**src/rtl/mips_multicycle_ctrl.sv**
```systemverilog
// Multi-cycle MIPS control FSM: sequences fetch/decode/execute/memory/writeback.
// Define HALT_ON_ILLEGAL_EN to stop in HALT on an unsupported instruction.
//
//   state  | meaning
//   FETCH  | read instruction at PC, load IR and PC+1 on mem_ready
//   DECODE | precompute branch target, check opcode/funct
//   EXEC   | ALU operation, branch/jump resolution
//   MEM    | data load/store, hold until mem_ready
//   WB     | register file write
//   HALT   | bus timeout (or illegal instruction), exit only by reset
module mips_multicycle_ctrl #(
  parameter int MEM_WAIT_MAX = 16,
  parameter int WAIT_W       = 5
) (
  input  logic       clk,
  input  logic       reset,
  input  logic [5:0] opcode,
  input  logic [5:0] funct,
  input  logic       alu_zero,
  input  logic       mem_ready,
  output logic       pc_write,
  output logic [1:0] pc_src,
  output logic       ir_write,
  output logic       mem_read,
  output logic       mem_write,
  output logic       iord,
  output logic       reg_write,
  output logic       reg_dst,
  output logic       mem_to_reg,
  output logic       alu_src_a,
  output logic [1:0] alu_src_b,
  output logic [3:0] alu_op,
  output logic [2:0] state,
  output logic       illegal,
  output logic       bus_error
);

  typedef enum logic [2:0] {
    S_FETCH  = 3'd0,
    S_DECODE = 3'd1,
    S_EXEC   = 3'd2,
    S_MEM    = 3'd3,
    S_WB     = 3'd4,
    S_HALT   = 3'd7
  } state_t;

  localparam logic [5:0] OP_R    = 6'b000000;
  localparam logic [5:0] OP_LW   = 6'b100011;
  localparam logic [5:0] OP_SW   = 6'b101011;
  localparam logic [5:0] OP_ADDI = 6'b001000;
  localparam logic [5:0] OP_BEQ  = 6'b000100;
  localparam logic [5:0] OP_J    = 6'b000010;

  localparam logic [3:0] ALU_AND = 4'b0000;
  localparam logic [3:0] ALU_OR  = 4'b0001;
  localparam logic [3:0] ALU_ADD = 4'b0010;
  localparam logic [3:0] ALU_SUB = 4'b0110;
  localparam logic [3:0] ALU_SLT = 4'b0111;

  state_t              state_q, state_d;
  logic [WAIT_W-1:0]   wait_q, wait_d;
  logic                illegal_q, illegal_d;
  logic                bus_error_q, bus_error_d;

  logic       is_r, is_lw, is_sw, is_addi, is_beq, is_j;
  logic       funct_ok, instr_ok, wait_expired;
  logic [3:0] r_alu_op;

  assign is_r    = (opcode == OP_R);
  assign is_lw   = (opcode == OP_LW);
  assign is_sw   = (opcode == OP_SW);
  assign is_addi = (opcode == OP_ADDI);
  assign is_beq  = (opcode == OP_BEQ);
  assign is_j    = (opcode == OP_J);

  always_comb begin
    r_alu_op = ALU_AND;
    funct_ok = 1'b1;
    case (funct)
      6'b100000: r_alu_op = ALU_ADD;
      6'b100010: r_alu_op = ALU_SUB;
      6'b100100: r_alu_op = ALU_AND;
      6'b100101: r_alu_op = ALU_OR;
      6'b101010: r_alu_op = ALU_SLT;
      default:   funct_ok = 1'b0;
    endcase
  end

  assign instr_ok     = is_r ? funct_ok : (is_lw | is_sw | is_addi | is_beq | is_j);
  assign wait_expired = (wait_q == WAIT_W'(MEM_WAIT_MAX - 1));

  always_comb begin
    state_d     = state_q;
    illegal_d   = illegal_q;
    bus_error_d = bus_error_q;
    pc_write    = 1'b0;
    pc_src      = 2'b00;
    ir_write    = 1'b0;
    mem_read    = 1'b0;
    mem_write   = 1'b0;
    iord        = 1'b0;
    reg_write   = 1'b0;
    reg_dst     = 1'b0;
    mem_to_reg  = 1'b0;
    alu_src_a   = 1'b0;
    alu_src_b   = 2'b00;
    alu_op      = ALU_AND;

    case (state_q)
      S_FETCH: begin
        mem_read = 1'b1;
        if (mem_ready) begin
          ir_write = 1'b1;
          pc_write = 1'b1;
          state_d  = S_DECODE;
        end else if (wait_expired) begin
          bus_error_d = 1'b1;
          state_d     = S_HALT;
        end
      end
      S_DECODE: begin
        alu_src_b = 2'b11;
        alu_op    = ALU_ADD;
        if (instr_ok) begin
          state_d = S_EXEC;
        end else begin
          illegal_d = 1'b1;
`ifdef HALT_ON_ILLEGAL_EN
          state_d   = S_HALT;
`else
          state_d   = S_FETCH;
`endif
        end
      end
      S_EXEC: begin
        state_d = S_FETCH;
        if (is_r) begin
          alu_src_a = 1'b1;
          alu_op    = r_alu_op;
          state_d   = S_WB;
        end else if (is_lw || is_sw || is_addi) begin
          alu_src_a = 1'b1;
          alu_src_b = 2'b10;
          alu_op    = ALU_ADD;
          state_d   = is_addi ? S_WB : S_MEM;
        end else if (is_beq) begin
          alu_src_a = 1'b1;
          alu_op    = ALU_SUB;
          pc_write  = alu_zero;
          pc_src    = 2'b01;
        end else if (is_j) begin
          pc_write  = 1'b1;
          pc_src    = 2'b10;
        end
      end
      S_MEM: begin
        iord      = 1'b1;
        mem_read  = is_lw;
        mem_write = is_sw;
        if (mem_ready) begin
          state_d = is_lw ? S_WB : S_FETCH;
        end else if (wait_expired) begin
          bus_error_d = 1'b1;
          state_d     = S_HALT;
        end
      end
      S_WB: begin
        reg_write  = 1'b1;
        reg_dst    = is_r;
        mem_to_reg = is_lw;
        state_d    = S_FETCH;
      end
      S_HALT: ;
      default: state_d = S_FETCH;
    endcase

    // Reset blanks every control strobe immediately, not just from the next edge.
    if (reset) begin
      pc_write   = 1'b0;
      pc_src     = 2'b00;
      ir_write   = 1'b0;
      mem_read   = 1'b0;
      mem_write  = 1'b0;
      iord       = 1'b0;
      reg_write  = 1'b0;
      reg_dst    = 1'b0;
      mem_to_reg = 1'b0;
      alu_src_a  = 1'b0;
      alu_src_b  = 2'b00;
      alu_op     = ALU_AND;
    end
  end

  always_comb begin
    wait_d = wait_q;
    if (state_d != state_q) begin
      wait_d = '0;
    end else if ((state_q == S_FETCH || state_q == S_MEM) && !mem_ready) begin
      wait_d = wait_q + WAIT_W'(1);
    end
  end

  always_ff @(posedge clk) begin
    if (reset) begin
      state_q     <= S_FETCH;
      wait_q      <= '0;
      illegal_q   <= 1'b0;
      bus_error_q <= 1'b0;
    end else begin
      state_q     <= state_d;
      wait_q      <= wait_d;
      illegal_q   <= illegal_d;
      bus_error_q <= bus_error_d;
    end
  end

  assign state     = reset ? 3'd0 : state_q;
  assign illegal   = illegal_q & ~reset;
  assign bus_error = bus_error_q & ~reset;

endmodule

```
**config.mk**
```make
export PLATFORM = ihp-sg13g2
export DESIGN_NAME = mips_multicycle_ctrl
export DESIGN_NICKNAME = d
export VERILOG_FILES = /design/src/rtl/mips_multicycle_ctrl.sv
export SDC_FILE = /design/constraint.sdc
export NUM_CORES = 1
export LEC_CHECK = 0
export ABC_AREA = 1
export CAP_MARGIN = 5
export CORE_AREA = 18 18 81 84
export CTS_BUF_LIST = sg13g2_buf_16
export DETAILED_ROUTE_END_ITERATION = 8
export DIE_AREA = 0 0 99 102
export DONT_BUFFER_PORTS = 1
export SLEW_MARGIN = 30
export SYNTH_ARGS = -nofsm -noshare
export SYNTH_HDL_FRONTEND = slang
export SYNTH_SLANG_ARGS = --single-unit
```
**constraint.sdc**
```tcl
create_clock -name clk -period 2.7 [get_ports clk]
set_input_delay 0.135 -clock clk [delete_from_list [all_inputs] [get_ports clk]]
set_output_delay 0.135 -clock clk [all_outputs]
set_load 0.02 [all_outputs]
```
==> run_results.csv <==
group,metric,value,unit
status,status,"complete, no violations",
clock_network,h-tree-depth,1,
floorplan,n_tap_cell,0,
floorplan,die_area,0.0101,mm2
synthesis,yosys_register_bits,10,
timing,drv_fanout,0,
worst_setup_path,ff2ff_setup_slack,1.56,ns
global_routing,grt_first_pass_wirelength,5.32,mm
synthesis,synth_cells,140,
worst_setup_path,worst-path-max-fanout,5,
routing,drc_errors,0,
worst_setup_path,startpoint_type,"register",
timing,period_minus_slack,1.35,ns
placement,port_buffers,0,
pwr,p_int,0.000375,W
pwr,ir_drop,1550,uV
routing,ant_nets,0,
worst_setup_path,cp.required,2.57,ns
timing,max-slew-margin-rel,0.829,
pwr,finalPower,0.000444,W
synthesis,synth_warnings,1,
global_routing,grt_pass1_vias,856,
routing,drtPass1Iterations,4,
placement,dp_hpwl,2.79,mm
timing,fmax,742,MHz
placement,placed_cell_area,0.00160,mm2
synthesis,synth_area_per_cell,11.1,um2
floorplan,fp.dieW,99,um
min_path,min_path_cells,1,
worst_setup_path,critPathArrivalTime,1.21,ns
routing,wl_metal2,1.63,mm
routing,route.metal3.wl,1.54,mm
floorplan,core.rowCount,17,
job,max_cap_violations,0,
finish,area_growth,12.0,%
synthesis,synth_cell_types,25,
clock_network,cts_tree,"done",
timing,rsz0062_at_grt,"no",
routing,routed_wl,3.22,mm
pwr,p_seq_frac,0.467,
global_routing,grt_util_all_layers,0.0471,
finish,multiInputGateArea,887,um2
pwr,comb_power_share,0.064,
floorplan,die_h,102,um
timing,slew_violations,0,
clock_network,clk_latency,0.12,ns
timing,fin_skew,0.00106,ns
global_routing,grt_max_degree,13,
worst_setup_path,reg2reg_depth,7,
finish,fill_cells,273,
floorplan,start_util,0.387,
pwr,p_clk_frac,0.469,
clock_network,post_cts.repair.setup_buffers,0,
pwr,power.switching,0.0000685,W
timing,setup_viol,0,
clock_network,cts_resized,0,
worst_setup_path,worst_setup_path_end_kind,"output port",
timing,finalHoldViolCount,0,
synthesis,synth_area,0.00155,mm2
finish,drive_gt1_frac,0.0933,
placement,post-place-ws,1.49,ns
global_routing,grt_overflow,0,
min_path,hold_class,"input pin to register",
finish,final_common_cell,"nand2_1",
global_routing,antenna_found_initial,0,
routing,post_drt_wl_per_cell,21.5,um
timing,worst_pin_slew,0.430,ns
finish,stdcell_area,0.00174,mm2
clock_network,cts_made_buffers,3,
finish,num-nets-final,168,
finish,antenna_cells,0,
timing,setup_tns,0,ns
routing,vias,837,
finish,seq_area,490,um2
pwr,p_leak,145,nW
clock_network,cts_root_buffer,"buf_16",
clock_network,numClockSinks,10,
clock_network,clk_pin_slew,0.02,ns
clock_network,hold_buffers,0,
routing,drtIter0Drc,39,
worst_setup_path,critPathKind,"register to output port",
synthesis,seq_area_frac_synth,0.316,
timing,worst_slack,1.35,ns
finish,layout_common_cells,"nand2_1, inv_1, nor2_1",
clock_network,clk_path_buf_depth,2,
timing,post-route-period-util,0.499,
floorplan,pin_count,38,
routing,wl_metal4,21,um
routing,drt-vias-per-instance,5.58,
floorplan,fp.coreArea,0.00401,mm2
pwr,pwr_density_cell,255,mW/mm2
placement,gp_congestion,0.453,
pwr,switching_share,0.154,
==> routing by layer <==
metal / up-vias / part of all wire / GRT usage
Metal1: 454 / - / -
Metal2: 375 / 0.51 / 0.118
Metal3: 6 / 0.48 / 0.0751
Metal4: 2 / 0.0065 / 0
Metal5: - / 0.0090 / 0
==> cells in the mapped netlist <==
cell type   n  area (um2)
o21ai_1     6        54.4
xor2_1      1        14.5
nor2b_2     1        12.7
nor2_2      1        10.9
nor4_1      1        10.9
nand3_1     6        54.4
nand2b_1    3        27.2
tiehi       1        7.26
inv_4       1        10.9
nor3_2      2        32.7
nor3_1     10        90.7
or2_1       1        9.07
xnor2_1     2        29.0
nor2_1     19         138
nand2_2     4        43.5
tielo       1        7.26
buf_1       2        14.5
a21oi_1     9        81.6
nand2_1    27         196
inv_1      22         120
dfrbpq_1   10         490
inv_2       2        14.5
nor2b_1     5        45.4
a21o_1      2        25.4
nand4_1     1        10.9
==> worst paths after layout <==
check                                               from                       end
worst max register to register     state_q[0]$_SDFF_PP0_    wait_q[3]$_SDFFE_PP0P_
worst max-delay path               state_q[0]$_SDFF_PP0_                  pc_write
worst min register to register  bus_error_q$_SDFFE_PP0P_  bus_error_q$_SDFFE_PP0P_
worst min-delay path                               reset     state_q[2]$_SDFF_PP0_
==> critical path: stages (launching register included) <==
cell	delay [ns]
dfrbpq_1	0.21
nor3_1	0.20
inv_1	0.10
nor3_1	0.36
a21oi_1	0.09
nand2_1	0.13
==> cells by family (layout without fill, tap and decap cells) <==
logic type | after synthesis | count (layout) | synth area share
XOR/XNOR | 3 | 3 | 0.0281
flip-flops | 10 | 10 | 0.316
AO/OA/AOI/OAI | 17 | 17 | 0.104
AND/OR/NAND/NOR | 81 | 81 | 0.440
other | 2 | 11 | 0.00936
buffers and inverters | 27 | 28 | 0.103
==> area by class of cell <==
type | count | share of cell area
clock buffer | 3 | 0.0783
inverter | 25 | 0.0835
multi-input combinational | 101 | 0.510
sequential | 10 | 0.282
tie | 11 | 0.0459
==> metrics by stage <==
step	hold WS, ns	cells	utilization
2_1_floorplan	0.269	149	-
3_3_place_gp	0.196	147	0.400
3_5_place_dp	0.196	147	0.400
4_1_cts	0.0678	150	0.433
5_1_grt	0.0677	150	0.433
6_report	0.0682	150	0.433
==> flip-flops by register name (all words and copies together), names as in the netlist <==
signal	cells
state_q	3
illegal_q	1
wait_q	5
bus_error_q	1
==> power by group through the flow <==
stage          clock (W)  sequential (W)  combinational [W]
2_1_floorplan          0        0.000208          0.0000249
3_3_place_gp           0        0.000209          0.0000278
3_5_place_dp           0        0.000209          0.0000282
4_1_cts         0.000211        0.000207          0.0000284
5_1_grt         0.000218        0.000208          0.0000329
6_report        0.000208        0.000207          0.0000285
Power figures use the tool's default switching activity.
